**src/rtl/chime_buzzer_pkg.sv**
```systemverilog
// Shared types and default constants for the chime speaker path.
package chime_pkg;

  // Default half-period word width and minimum half-period in clocks.
  localparam int CHIME_WIDTH    = 20;
  localparam int CHIME_MIN_HALF = 2;

  // Width of the saturating strike counter.
  localparam int STRIKE_W = 8;

  // Tone generator state.
  typedef enum logic {
    IDLE = 1'b0,
    RUN  = 1'b1
  } chime_state_e;

endpackage

```
**src/rtl/chime_buzzer_tone_divider.sv**
```systemverilog
// Loadable half-period counter. Emits a one-cycle boundary pulse on the last
// cycle of each phase while enabled. A load restarts the phase at count 0 with
// a new half-period; while disabled the count is parked at 0.
module tone_divider
  import chime_pkg::*;
#(
  parameter int WIDTH = CHIME_WIDTH
) (
  input  logic             clk,
  input  logic             rst,
  input  logic             en_i,
  input  logic             load_i,
  input  logic [WIDTH-1:0] half_i,
  output logic             boundary_o
);

  logic [WIDTH-1:0] cnt_q;
  logic [WIDTH-1:0] cnt_d;
  logic [WIDTH-1:0] half_q;
  logic [WIDTH-1:0] half_d;
  logic             boundary_s;

  // Last cycle of the current phase; half is always >= 2 while enabled.
  assign boundary_s = en_i && (cnt_q == (half_q - WIDTH'(1)));
  assign boundary_o = boundary_s;

  // Next count and half-period: load wins, otherwise count and wrap.
  always_comb begin
    cnt_d  = cnt_q;
    half_d = half_q;
    if (load_i) begin
      half_d = half_i;
      cnt_d  = '0;
    end else if (en_i) begin
      if (boundary_s) begin
        cnt_d = '0;
      end else begin
        cnt_d = cnt_q + WIDTH'(1);
      end
    end else begin
      cnt_d = '0;
    end
  end

  // Counter and latched half-period registers.
  always_ff @(posedge clk or posedge rst) begin
    if (rst) begin
      cnt_q  <= '0;
      half_q <= '0;
    end else begin
      cnt_q  <= cnt_d;
      half_q <= half_d;
    end
  end

endmodule

```
**src/rtl/chime_buzzer.sv**
```systemverilog
// Speaker driver: turns a tone request (enable + half-period word) into a
// glitch-free square wave and counts silence-to-tone strikes.
module chime_buzzer
  import chime_pkg::*;
#(
  parameter int WIDTH    = CHIME_WIDTH,
  parameter int MIN_HALF = CHIME_MIN_HALF
) (
  input  logic                clk,
  input  logic                rst,
  input  logic                on,
  input  logic [WIDTH-1:0]    sound,
  input  logic                clr_cnt,
  output logic                speak,
  output logic                busy,
  output logic [STRIKE_W-1:0] strike_cnt
);

  localparam logic [STRIKE_W-1:0] STRIKE_MAX = {STRIKE_W{1'b1}};

  chime_state_e        state_q;
  chime_state_e        state_d;
  logic                speak_q;
  logic                speak_d;
  logic [STRIKE_W-1:0] strike_q;
  logic [STRIKE_W-1:0] strike_d;
  logic                req_s;
  logic                start_s;
  logic                load_s;
  logic                boundary_s;
  logic [WIDTH-1:0]    half_s;

  // Raise short non-zero requests to the minimum half-period (unsigned compare).
  function automatic logic [WIDTH-1:0] clamp_half(input logic [WIDTH-1:0] s);
    if (s < WIDTH'(MIN_HALF)) begin
      return WIDTH'(MIN_HALF);
    end else begin
      return s;
    end
  endfunction

  assign req_s   = on && (sound != '0);
  assign half_s  = clamp_half(sound);
  assign start_s = (state_q == IDLE) && req_s;

  tone_divider #(
    .WIDTH(WIDTH)
  ) u_div (
    .clk       (clk),
    .rst       (rst),
    .en_i      (state_q == RUN),
    .load_i    (load_s),
    .half_i    (half_s),
    .boundary_o(boundary_s)
  );

  // FSM next state: start a tone, and only act on requests at phase boundaries.
  always_comb begin
    state_d = state_q;
    speak_d = speak_q;
    load_s  = 1'b0;
    case (state_q)
      IDLE: begin
        if (req_s) begin
          state_d = RUN;
          speak_d = 1'b1;
          load_s  = 1'b1;
        end else begin
          speak_d = 1'b0;
        end
      end
      RUN: begin
        if (boundary_s) begin
          if (req_s) begin
            speak_d = ~speak_q;
            load_s  = 1'b1;
          end else begin
            state_d = IDLE;
            speak_d = 1'b0;
          end
        end else begin
          speak_d = speak_q;
        end
      end
      default: begin
        state_d = IDLE;
        speak_d = 1'b0;
      end
    endcase
  end

  // Strike counter next value: clear first, then count, saturating at max.
  always_comb begin
    strike_d = strike_q;
    if (clr_cnt) begin
      strike_d = start_s ? STRIKE_W'(1) : '0;
    end else if (start_s && (strike_q != STRIKE_MAX)) begin
      strike_d = strike_q + STRIKE_W'(1);
    end else begin
      strike_d = strike_q;
    end
  end

  // State, speaker and strike registers.
  always_ff @(posedge clk or posedge rst) begin
    if (rst) begin
      state_q  <= IDLE;
      speak_q  <= 1'b0;
      strike_q <= '0;
    end else begin
      state_q  <= state_d;
      speak_q  <= speak_d;
      strike_q <= strike_d;
    end
  end

  assign speak      = speak_q;
  assign busy       = (state_q == RUN);
  assign strike_cnt = strike_q;

endmodule
```
**config.mk**
```make
export PLATFORM = ihp-sg13g2
export DESIGN_NAME = chime_buzzer
export DESIGN_NICKNAME = d
export VERILOG_FILES = /design/src/rtl/chime_buzzer_pkg.sv /design/src/rtl/chime_buzzer_tone_divider.sv /design/src/rtl/chime_buzzer.sv
export SDC_FILE = /design/constraint.sdc
export NUM_CORES = 1
export LEC_CHECK = 0
export ABC_AREA = 1
export BUFFER_PORTS_ARGS = -buffer_cell sg13g2_buf_2
export CAP_MARGIN = 30
export CORE_ASPECT_RATIO = 0.75
export CORE_MARGIN = 22
export CORE_UTILIZATION = 47
export CTS_CLUSTER_SIZE = 8
export DETAILED_ROUTE_END_ITERATION = 8
export GPL_ROUTABILITY_DRIVEN = 0
export HOLD_SLACK_MARGIN = 0.08
export PLACE_DENSITY = 0.74
export SKIP_LAST_GASP = 1
export SLEW_MARGIN = 30
export SYNTH_ARGS = -nofsm -noshare
export SYNTH_HDL_FRONTEND = slang
export SYNTH_SLANG_ARGS = --single-unit
```
**constraint.sdc**
```tcl
create_clock -name clk -period 3.15 [get_ports clk]
set_input_delay 0.63 -clock clk [delete_from_list [all_inputs] [get_ports clk]]
set_output_delay 0.63 -clock clk [all_outputs]
set_load 0.02 [all_outputs]
```
==> metrics.md, run 1 <==
| Metric | Value |
|---|---|
| Status | `completed` |
| Register-to-Register Path Depth | `18` |
| Dpl hpwl | `7190 um` |
| Max cap viols | `0` |
| Switching power | `159.7 uW` |
| CTS sink count | `50` |
| Worst r2r dst | `u_div.half_q[8]$_DFFE_PP0P_` |
| Metal3 usage | `10.00%` |
| Synth cell types | `24` |
| Clock share of power | `22.4%` |
| R2r setup slk | `0.33 ns` |
| Post-CTS Hold Buffers | `0` |
| Critical path depth in cells | `18` |
| Final hold violation count | `0` |
| 1st-pass router iterations | `4` |
| Metal2 Resource Use GR | `13.75%` |
| Synth area leader | `dfrbpq_1` |
| Die Footprint | `0.02207 mm2` |
| Hold Path Depth | `2` |
| Int Power | `967.1 uW` |
| Top Usage Layer GRT | `Metal2` |
| Starting density of the core | `48.94%` |
| Crit path top cell by count | `nand2_1` |
| First-pass GRT wire length | `14660 um` |
| Number of global-route vias before repair | `2570` |
| Post-synth top cells | `nand2_1 (100), dfrbpq_1 (50), inv_1 (45), nor2_1 (45), nand3_1 (42)` |
| Pleak | `316.9 nW` |
| Syn_nets | `396` |
| Post-CTS resize count | `0` |
| Pwr dens | `200.1 mW/mm2` |
| Initial antenna violation count | `0` |
| Worst setup margin | `0.3331 ns` |
| Finished layout cell area | `0.005632 mm2` |
| Metal2 wire length | `4479 um` |
| Die Y | `134.3 um` |
| Placed inst area | `0.005469 mm2` |
| Buffers on Ports | `33` |
| Synth area leaders | `dfrbpq_1 (48%), nand2_1 (14%), nand3_1 (7.5%)` |
| H-tree depth | `3` |
| Worst skew pair latency | `0.24 ns` |
| Worst r2r src | `u_div.half_q[1]$_DFFE_PP0P_` |
| WL final | `8771 um` |
| TAP cells | `0` |
| Crit path time final | `2.817 ns` |
| Final Slew Violations | `0` |
| RSZ-0062 raised after global routing | `no` |
| Combinational power share | `2.6%` |
| Clock skew | `0.009844 ns` |
| Yosys top cell area share | `47.97%` |
| Metal4 usage | `0%` |
| CTS tree | `built` |
| Crit-path max FO | `8` |
| Metal4 WL | `173 um` |
| Nets | `451` |
| Critical path launch point | `u_div.half_q[1]$_DFFE_PP0P_` |
| Max VDD drop | `3.222 mV` |
| CP Cell Sequence | `nor2_2 -> nand4_1 -> nor3_2 -> nand4_1 -> nor3_2 -> nand4_1 -> nor3_2 -> nand3_1 -> nand2_1 -> nand2_1 -> nor2_1 -> nand4_1 -> nand2_2 -> nand2_1 -> buf_1 -> buf_2 -> nand2_1 -> nand2_1` |
| Worst setup endpoint | `u_div.half_q[8]$_DFFE_PP0P_` |
| Seq pwr share | `75.0%` |
| ANT nets after route | `0` |
| Core Util, Final | `53.98%` |
| Syn_area_per_cell | `13.73 um2` |
| Mapped cell area | `0.005106 mm2` |
| DRC | `0` |
| Worst Setup End Kind | `register` |
| Measured slew at the worst slew-check pin | `0.2687 ns` |
| Largest net degree at the start of global routing | `9` |
| 1st-iter DRT viols | `120` |
| Critical path's slowest cell | `nand4_1` |
| Antenna cell count | `0` |
| Pre-CTS setup slack | `0.3426 ns` |
| Synth-to-layout area growth | `10.31%` |
| Ports | `34` |
| CTS Buffer Depth | `2` |
| Proportion of layout cells with a drive suffix above 1 | `11.14%` |
| Routed Metal3 length | `4118 um` |
| Wire length per cell | `20.35 um` |
| Final setup viols | `0` |
| Rows | `23` |
| CP Buf/Inv Count | `2` |
| #FFs+latches synth | `50` |
| Total CTS buffers | `9` |
| Via count | `2428` |
| Worst setup path class | `reg -> reg` |
| Highest clock rate | `355.0 MHz` |
| Register area share after synthesis | `47.97%` |
| Gr ovfl total | `0` |
| Storage element area | `0.002449 mm2` |
| Fillcell total | `618` |
| Max-fanout violation count | `0` |
| Critical path required time | `3.27 ns` |
| Critical Path AT | `2.94 ns` |
| Headroom to the max-slew limit | `89.28%` |
| Via density | `5.633` |
| Area occupied by multi-input gates | `0.002335 mm2` |
| Most used DFF post-synth | `dfrbpq_1` |
| Die width | `164.4 um` |
| Setup bufs post-CTS | `0` |
| Core Footprint | `0.01043 mm2` |
| Root Buffer Master | `buf_4` |
| Startpoint types | `register` |
| Yosys Warn Count | `1` |
| Switching share of power | `14.17%` |
| CP max stage delay | `0.27 ns` |
| Hold/Removal Path Class | `reg -> reg` |
| Family with the most delay on the worst path | `simple AND/OR/NAND/NOR gates` |
| Cell with the most instances after synthesis | `nand2_1` |
| Fin crit share | `89.42%` |
| Total negative slack | `0 ns` |
| GRT Total Usage | `5.833%` |
| Mapped Cells | `372` |
| Reg clk slew, reported paths | `0.05 ns` |
-- flip-flops by register name (all words and copies together) (netlist names) --
name          flops
u_div.half_q     20
strike_cnt        8
busy              1
u_div.cnt_q      20
speak             1
-- power groups by stage --
stage                     Clock (mW)  Combinational (mW)  Sequential, mW
after global placement             0              0.0285           0.858
after detailed placement           0              0.0289           0.858
final                          0.253              0.0288           0.846
after floorplan                    0              0.0102           0.859
after CTS                      0.260              0.0290           0.845
after global routing           0.280              0.0319           0.844
-- logic make-up after synthesis --
family / share of synthesized area, %
simple gates: 38.73
flops: 47.97
xor+xnor: 5.117
buf+inv: 6.290
compound gates: 1.883
-- stage by stage --
stage | std cells | power [mW] | hold WS (ns)
2_1_floorplan | 372 | 0.8688 | 0.2652
3_3_place_gp | 416 | 0.8863 | 0.2783
3_5_place_dp | 416 | 0.8867 | 0.2809
4_1_cts | 431 | 1.134 | 0.2956
5_1_grt | 431 | 1.156 | 0.3191
6_report | 431 | 1.127 | 0.3017
-- routing by layer --
layer,part of all wire [%],vias to the layer above
Metal1,-,1344
Metal2,51,1053
Metal3,47,31
Metal4,2.0,0
Metal5,0,-
-- layout make-up --
cell class                      instances  share of cell area (%)
Clock buffer                            9                   2.320
Clock inverter                          6                  0.5799
Inverter                               45                   4.349
Multi-Input combinational cell        269                   41.46
Sequential cell                        50                   43.49
Timing Repair Buffer                   52                   7.796
-- worst register-to-register path, stage delays in order, from the launching register on --
cell and delay [ns]:
dfrbpq_1 0.24, nor2_2 0.10, nand4_1 0.22, nor3_2 0.18
nand4_1 0.21, nor3_2 0.14, nand4_1 0.27, nor3_2 0.14
nand3_1 0.15, nand2_1 0.06, nand2_1 0.06, nor2_1 0.06
nand4_1 0.17, nand2_2 0.11, nand2_1 0.24, buf_1 0.17
buf_2 0.12, nand2_1 0.04, nand2_1 0.05
-- cell usage in the layout (no fill, tap or decap), types with 9 or more instances in the layout --
master	instances
nor3_1	27
buf_2	34
dfrbpq_1	50
nor2_1	45
inv_1	51
xnor2_1	16
nand3_1	42
buf_4	9
nand2_1	100
buf_1	18
-- worst min-delay path by stage --
stage | start | end | slack (ns)
finish | u_div.half_q[7]$_DFFE_PP0P_ | u_div.half_q[7]$_DFFE_PP0P_ | 0.30
global route | strike_cnt[3]$_DFFE_PP0P_ | strike_cnt[3]$_DFFE_PP0P_ | 0.32
CTS | u_div.half_q[7]$_DFFE_PP0P_ | u_div.half_q[7]$_DFFE_PP0P_ | 0.30
detailed placement | u_div.half_q[7]$_DFFE_PP0P_ | u_div.half_q[7]$_DFFE_PP0P_ | 0.28
global placement | u_div.half_q[7]$_DFFE_PP0P_ | u_div.half_q[7]$_DFFE_PP0P_ | 0.28
floorplan | u_div.half_q[7]$_DFFE_PP0P_ | u_div.half_q[7]$_DFFE_PP0P_ | 0.27
(Power assumes the default switching activity.)
==> run 2: changes to the inputs <==
--- a/config.mk
+++ b/config.mk
@@ -16,5 +16,5 @@
 export GPL_ROUTABILITY_DRIVEN = 0
 export HOLD_SLACK_MARGIN = 0.08
-export PLACE_DENSITY = 0.74
+export PLACE_DENSITY = 0.66
 export SKIP_LAST_GASP = 1
 export SLEW_MARGIN = 30
==> constraint.sdc (replaced) <==
create_clock -name clk -period 3.15 [get_ports clk]
set_input_delay 0.1575 -clock clk [delete_from_list [all_inputs] [get_ports clk]]
set_output_delay 0.1575 -clock clk [all_outputs]
set_load 0.02 [all_outputs]
==> run 2 against run 1 <==
  * Final cell count shrank 0.23%
  * First-iteration DRC count shrank 20%
  * Die area is the same
  * Clock power is essentially flat
  * Sequential share of layout area is the same
  * Non-clock buffer count shrank 1
  * Count of clock-buffer cells in the layout is the same
  * Critical path depth shrank 1
  * Global-route usage shrank 0.11 points
  * Critical path type unchanged
==> metrics.md, run 2 (synthesized netlist as in run 1, its figures left out) <==
| Metric | Value |
|---|---|
| Hold Path Depth | `3 (+1)` |
| Antenna cell count | `0 (unchanged)` |
| 1st-pass router iterations | `4 (unchanged)` |
| Critical Path AT | `2.91 ns (-0.03 ns)` |
| Highest clock rate | `357.8 MHz (+0.78%)` |
| CP Buf/Inv Count | `2 (unchanged)` |
| Max cap viols | `0 (unchanged)` |
| Family with the most delay on the worst path | `simple AND/OR/NAND/NOR gates` |
| Leading cell type in the layout, fill and taps excluded | `nand2_1` |
| Rows | `23 (unchanged)` |
| CTS Buffer Depth | `2 (unchanged)` |
| Via density | `5.563 (-1.3%)` |
| Initial antenna violation count | `0 (unchanged)` |
| CTS sink count | `50 (unchanged)` |
| Number of global-route vias before repair | `2572 (+0.078%)` |
| Fillcell total | `623 (+0.81%)` |
| R2r setup slk | `0.36 ns (+0.02 ns)` |
| ANT nets after route | `0 (unchanged)` |
| Register-to-Register Path Depth | `17 (-1)` |
| Clock skew | `0.01087 ns (+0.001031 ns)` |
| DRC | `0 (unchanged)` |
| Die width | `164.4 um (unchanged)` |
| Starting density of the core | `48.94% (unchanged)` |
| Die Footprint | `0.02207 mm2 (unchanged)` |
| Synth-to-layout area growth | `10.31% (unchanged)` |
| Critical path required time | `3.27 ns (about the same)` |
| Worst hold start | `sound[7]` |
| Critical path's slowest cell | `dfrbpq_1` |
| Nets | `450 (-0.22%)` |
| Largest net degree at the start of global routing | `9 (unchanged)` |
| Dpl hpwl | `7071 um (-1.6%)` |
| Via count | `2392 (-1.5%)` |
| CP Cell Sequence | `nor2_2 -> nand4_1 -> nor3_2 -> nand4_1 -> nor3_2 -> nand3_1 -> nor3_1 -> nand3_1 -> nand3_1 -> nand2_1 -> nor2_1 -> nand4_1 -> nand2_2 -> buf_1 -> buf_1 -> nand3_1 -> nand2_1` |
| Startpoint types | `register` |
| CP max stage delay | `0.23 ns (-0.04 ns)` |
| Pleak | `318.2 nW (+0.41%)` |
| Crit-path max FO | `8 (unchanged)` |
| Setup bufs post-CTS | `0 (unchanged)` |
| Worst Setup End Kind | `register` |
| Pwr dens | `200.7 mW/mm2 (+0.28%)` |
| Worst setup path class | `reg -> reg` |
| Worst r2r dst | `u_div.half_q[11]$_DFFE_PP0P_` |
| Final Slew Violations | `0 (unchanged)` |
| Post-CTS Hold Buffers | `1 (+1)` |
| Die Y | `134.3 um (unchanged)` |
| Max-fanout violation count | `0 (unchanged)` |
| Total negative slack | `0 ns (unchanged)` |
| Post-CTS resize count | `0 (unchanged)` |
| WL final | `8690 um (-0.92%)` |
| Total CTS buffers | `9 (unchanged)` |
| TAP cells | `0 (unchanged)` |
| Fin crit share | `88.73% (-0.70 points)` |
| Most frequent cells in the layout | `nand2_1 (100), inv_1 (51), dfrbpq_1 (50), nor2_1 (45), nand3_1 (42)` |
| Worst r2r src | `u_div.half_q[1]$_DFFE_PP0P_` |
| Reg clk slew, reported paths | `0.05 ns (about the same)` |
| GRT Total Usage | `5.724% (-0.11 points)` |
| 1st-iter DRT viols | `96 (-20%)` |
| Core Footprint | `0.01043 mm2 (unchanged)` |
| CTS tree | `built` |
| Proportion of layout cells with a drive suffix above 1 | `10.93% (-0.21 points)` |
| Hold/Removal Path Class | `in -> reg` |
| Buffers on Ports | `33 (unchanged)` |
| Crit path time final | `2.795 ns (-0.02192 ns)` |
| RSZ-0062 raised after global routing | `no` |
| First-pass GRT wire length | `14440 um (-1.5%)` |
| H-tree depth | `3 (unchanged)` |
| Measured slew at the worst slew-check pin | `0.2754 ns (+0.006688 ns)` |
| Headroom to the max-slew limit | `89.02% (-0.27 points)` |
| Gr ovfl total | `0 (unchanged)` |
| Min-Delay Endpoint | `u_div.half_q[7]$_DFFE_PP0P_` |
| Worst skew pair latency | `0.24 ns (about the same)` |
| Total power | `1.130 mW (+0.28%)` |
| Final setup viols | `0 (unchanged)` |
| Root Buffer Master | `buf_4` |
| Final hold violation count | `0 (unchanged)` |
| Core Util, Final | `53.98% (unchanged)` |
| Max VDD drop | `4.118 mV (+28%)` |
| Crit path top cell by count | `nand3_1` |
| Status | `completed` |
| Wire length per cell | `20.21 um (-0.69%)` |
| Ports | `34 (unchanged)` |
[run 2: cell types whose count changed in the layout (fill, tap and decap cells not counted)]
cell and delta:
buf_1 -1, dlygate4sd3_1 +1, buf_2 -1
[run 2: worst min-delay path: stages]
cell     delay, ns
buf_2         0.06
nand3_1       0.04
nand2_1       0.04
[run 2: layer usage]
layer	share of wire (%)	track usage, %	wire, um
Metal4	1.2	0	107
Metal3	49	10.68	4293
Metal2	49	12.37	4289
Metal5	0	0	0
[run 2: power by group]
group          total [mW]         switching (mW)  internal, mW
registers           0.846  0.0000000000000000353         0.846
clock network       0.256                  0.145         0.111
logic              0.0288                 0.0178        0.0109
[run 2: through the flow]
stage | cell area, um2 | cells | hold slack (ns) | worst slack (ns)
after floorplan | 5106 | 372 | 0.2102 | 1.041
after global placement | 5452 | 414 | 0.2839 | 0.5191
after detailed placement | 5452 | 414 | 0.2823 | 0.3727
after CTS | 5632 | 430 | 0.08423 | 0.3540
after global routing | 5632 | 430 | 0.08022 | 0.02763
final | 5632 | 430 | 0.09808 | 0.3550
[run 2: area by class of cell]
type | count | area (um2) | share of cell area (%)
Clock inverter | 6 | 32.66 | 0.5799
Sequential cell | 50 | 2449 | 43.49
Multi-Input combinational cell | 269 | 2335 | 41.46
Timing Repair Buffer | 51 | 439.1 | 7.796
Inverter | 45 | 244.9 | 4.349
Clock buffer | 9 | 130.6 | 2.320
[run 2: worst max path at each step]
stage / cells after the start / from / end
after floorplan: 17 / u_div.half_q[1]$_DFFE_PP0P_ / u_div.half_q[1]$_DFFE_PP0P_
after global placement: 17 / u_div.half_q[1]$_DFFE_PP0P_ / u_div.half_q[7]$_DFFE_PP0P_
after detailed placement: 17 / u_div.half_q[1]$_DFFE_PP0P_ / u_div.half_q[11]$_DFFE_PP0P_
after CTS: 17 / u_div.half_q[1]$_DFFE_PP0P_ / u_div.half_q[11]$_DFFE_PP0P_
after global routing: 17 / u_div.half_q[1]$_DFFE_PP0P_ / u_div.half_q[11]$_DFFE_PP0P_
final: 17 / u_div.half_q[1]$_DFFE_PP0P_ / u_div.half_q[11]$_DFFE_PP0P_
==> run 3: changes to the inputs <==
Settings changed: RECOVER_POWER from default to 100.
==> run 3 against run 2 <==
  * Routed wire length rose by 0.23%
  * Core utilization shrank 0.19 points
  * Final cell count unchanged
  * Non-clock buffer count unchanged
  * Worst setup slack lost 0.0015 ns
  * Highest routed layer is now Metal5
  * Combinational power is essentially flat
  * First-iteration DRC count grew 16%
  * Final area fell by 0.35%
==> metrics.md, run 3 (synthesized netlist as in run 1, its figures left out) <==
| Metric | Value |
|---|---|
| R2r setup slk | `0.35 ns (about the same)` |
| Worst r2r dst | `u_div.half_q[11]$_DFFE_PP0P_` |
| Total CTS buffers | `9 (unchanged)` |
| Crit-path max FO | `8 (unchanged)` |
| TAP cells | `0 (unchanged)` |
| Hold/Removal Path Class | `in -> reg` |
| Clock share of power | `22.6% (about the same)` |
| Pwr dens | `201.4 mW/mm2 (+0.33%)` |
| Starting density of the core | `48.94% (unchanged)` |
| Worst r2r src | `u_div.half_q[1]$_DFFE_PP0P_` |
| Number of global-route vias before repair | `2572 (unchanged)` |
| WL final | `8710 um (+0.23%)` |
| First-pass GRT wire length | `14440 um (unchanged)` |
| Final setup viols | `0 (unchanged)` |
| Combinational power share | `2.5% (about the same)` |
| CTS sink count | `50 (unchanged)` |
| Final Slew Violations | `0 (unchanged)` |
| Hold Path Depth | `3 (unchanged)` |
| Clock skew | `0.01060 ns (-0.0002779 ns)` |
| Min-Delay Endpoint | `u_div.half_q[17]$_DFFE_PP0P_` |
| 1st-pass router iterations | `4 (unchanged)` |
| Startpoint types | `register` |
| H-tree depth | `3 (unchanged)` |
| Routed Metal3 length | `4331 um (+0.89%)` |
| Register-to-Register Path Depth | `17 (unchanged)` |
| Root Buffer Master | `buf_4` |
| Worst setup path class | `reg -> reg` |
| Headroom to the max-slew limit | `89.09% (about the same)` |
| DRC | `0 (unchanged)` |
| Proportion of layout cells with a drive suffix above 1 | `8.372% (-2.6 points)` |
| CTS Buffer Depth | `2 (unchanged)` |
| Final hold violation count | `0 (unchanged)` |
| Highest clock rate | `357.6 MHz (about the same)` |
| Via density | `5.593 (+0.54%)` |
| Reg clk slew, reported paths | `0.05 ns (about the same)` |
| Max-fanout violation count | `0 (unchanged)` |
| Fin crit share | `88.78% (about the same)` |
| Initial antenna violation count | `0 (unchanged)` |
| Nets | `450 (unchanged)` |
| CTS tree | `built` |
| Leading cell type in the layout, fill and taps excluded | `nand2_1` |
| Core Util, Final | `53.79% (-0.19 points)` |
| Switching share of power | `14.36% (about the same)` |
| Critical path launch point | `u_div.half_q[1]$_DFFE_PP0P_` |
| Rows | `23 (unchanged)` |
| Core Footprint | `0.01043 mm2 (unchanged)` |
| GRT Total Usage | `5.724% (unchanged)` |
| Ports | `34 (unchanged)` |
| Worst Setup End Kind | `register` |
| Largest net degree at the start of global routing | `9 (unchanged)` |
| Worst skew pair latency | `0.24 ns (about the same)` |
| Antenna cell count | `0 (unchanged)` |
| Int Power | `967.5 uW (about the same)` |
| Die width | `164.4 um (unchanged)` |
| Max cap viols | `0 (unchanged)` |
| ANT nets after route | `0 (unchanged)` |
| Max VDD drop | `4.114 mV (about the same)` |
| Wire length per cell | `20.26 um (+0.23%)` |
| 1st-iter DRT viols | `111 (+16%)` |
| Worst setup margin | `0.3535 ns (-0.001503 ns)` |
| Seq pwr share | `74.8% (about the same)` |
| Die Footprint | `0.02207 mm2 (unchanged)` |
| Buffers on Ports | `33 (unchanged)` |
| Fillcell total | `626 (+0.48%)` |
| Synth-to-layout area growth | `9.915%` |
| Area occupied by multi-input gates | `0.002335 mm2 (unchanged)` |
| Uppermost routed layer | `Metal5` |
| Total power | `1.130 mW (about the same)` |
| RSZ-0062 raised after global routing | `no` |
| Critical Path AT | `2.91 ns (about the same)` |
| Worst hold start | `sound[17]` |
| Via count | `2405 (+0.54%)` |
| Status | `completed` |
| Pre-CTS setup slack | `0.3727 ns (unchanged)` |
| Die Y | `134.3 um (unchanged)` |
| Pleak | `318.1 nW (about the same)` |
| Critical path required time | `3.27 ns (about the same)` |
| Dpl hpwl | `7071 um (unchanged)` |
| Metal2 wire length | `4254 um (-0.82%)` |
| Measured slew at the worst slew-check pin | `0.2736 ns (-0.001791 ns)` |
| Metal4 WL | `115 um (+7.5%)` |
| Most frequent cells in the layout | `nand2_1 (100), inv_1 (51), dfrbpq_1 (50), nor2_1 (45), nand3_1 (42)` |
| Gr ovfl total | `0 (unchanged)` |
| Crit path time final | `2.796 ns (+0.001503 ns)` |
| Storage element area | `0.002449 mm2 (unchanged)` |
| Hold Slack | `0.09878 ns (+0.0006991 ns)` |
| Switching power | `162.2 uW (about the same)` |
| Total negative slack | `0 ns (unchanged)` |
run 3: area by class of cell:
| cell class | instances | area share, % |
|---|---|---|
| Clock inverter | 6 | 0.5820 |
| Multi-Input combinational cell | 269 | 41.61 |
| Inverter | 45 | 4.365 |
| Sequential cell | 50 | 43.65 |
| Clock buffer | 9 | 2.328 |
| Timing Repair Buffer | 51 | 7.468 |
run 3: critical path: stages (launching register included):
cell and delay [ns]:
dfrbpq_1 0.23, nor2_2 0.10, nand4_1 0.23, nor3_2 0.19, nand4_1 0.22, nor3_2 0.15, nand3_1 0.17, nor3_1 0.19
nand3_1 0.15, nand3_1 0.08, nand2_1 0.06, nor2_1 0.06, nand4_1 0.19, nand2_2 0.13, buf_1 0.18, buf_1 0.19
nand3_1 0.10, nand2_1 0.05
run 3: through the flow:
step	instance area, um2	cells
floorplan	5106	372
finish	5612	430
global route	5612	430
detailed placement	5452	414
CTS	5632	430
global placement	5452	414
run 3: power by group through the flow:
stage	Combinational, mW	Clock [mW]	Sequential, mW
6_report	0.0287	0.256	0.846
2_1_floorplan	0.0102	0	0.859
4_1_cts	0.0292	0.264	0.845
3_5_place_dp	0.0284	0	0.858
5_1_grt	0.0317	0.284	0.844
3_3_place_gp	0.0281	0	0.858
run 3: how the worst max path moves through the flow:
stage | depth (start not counted) | end | slack (ns)
after floorplan | 17 | u_div.half_q[1]$_DFFE_PP0P_ | 1.04
after global placement | 17 | u_div.half_q[7]$_DFFE_PP0P_ | 0.52
after detailed placement | 17 | u_div.half_q[11]$_DFFE_PP0P_ | 0.37
after CTS | 17 | u_div.half_q[11]$_DFFE_PP0P_ | 0.35
after global routing | 17 | u_div.half_q[11]$_DFFE_PP0P_ | 0.03
final | 17 | u_div.half_q[11]$_DFFE_PP0P_ | 0.35
run 3: timing repair:
item,in CTS,in global routing
resized for setup,0,0
setup buffers,0,0
hold endpoints to repair,1,0
hold buffers,1,0
run 3: routing by layer:
metal	track usage, %	vias to the layer above
Metal2	12.37	1040
Metal3	10.68	24
Metal1	-	1339
Metal4	0	2
Metal5	0	-
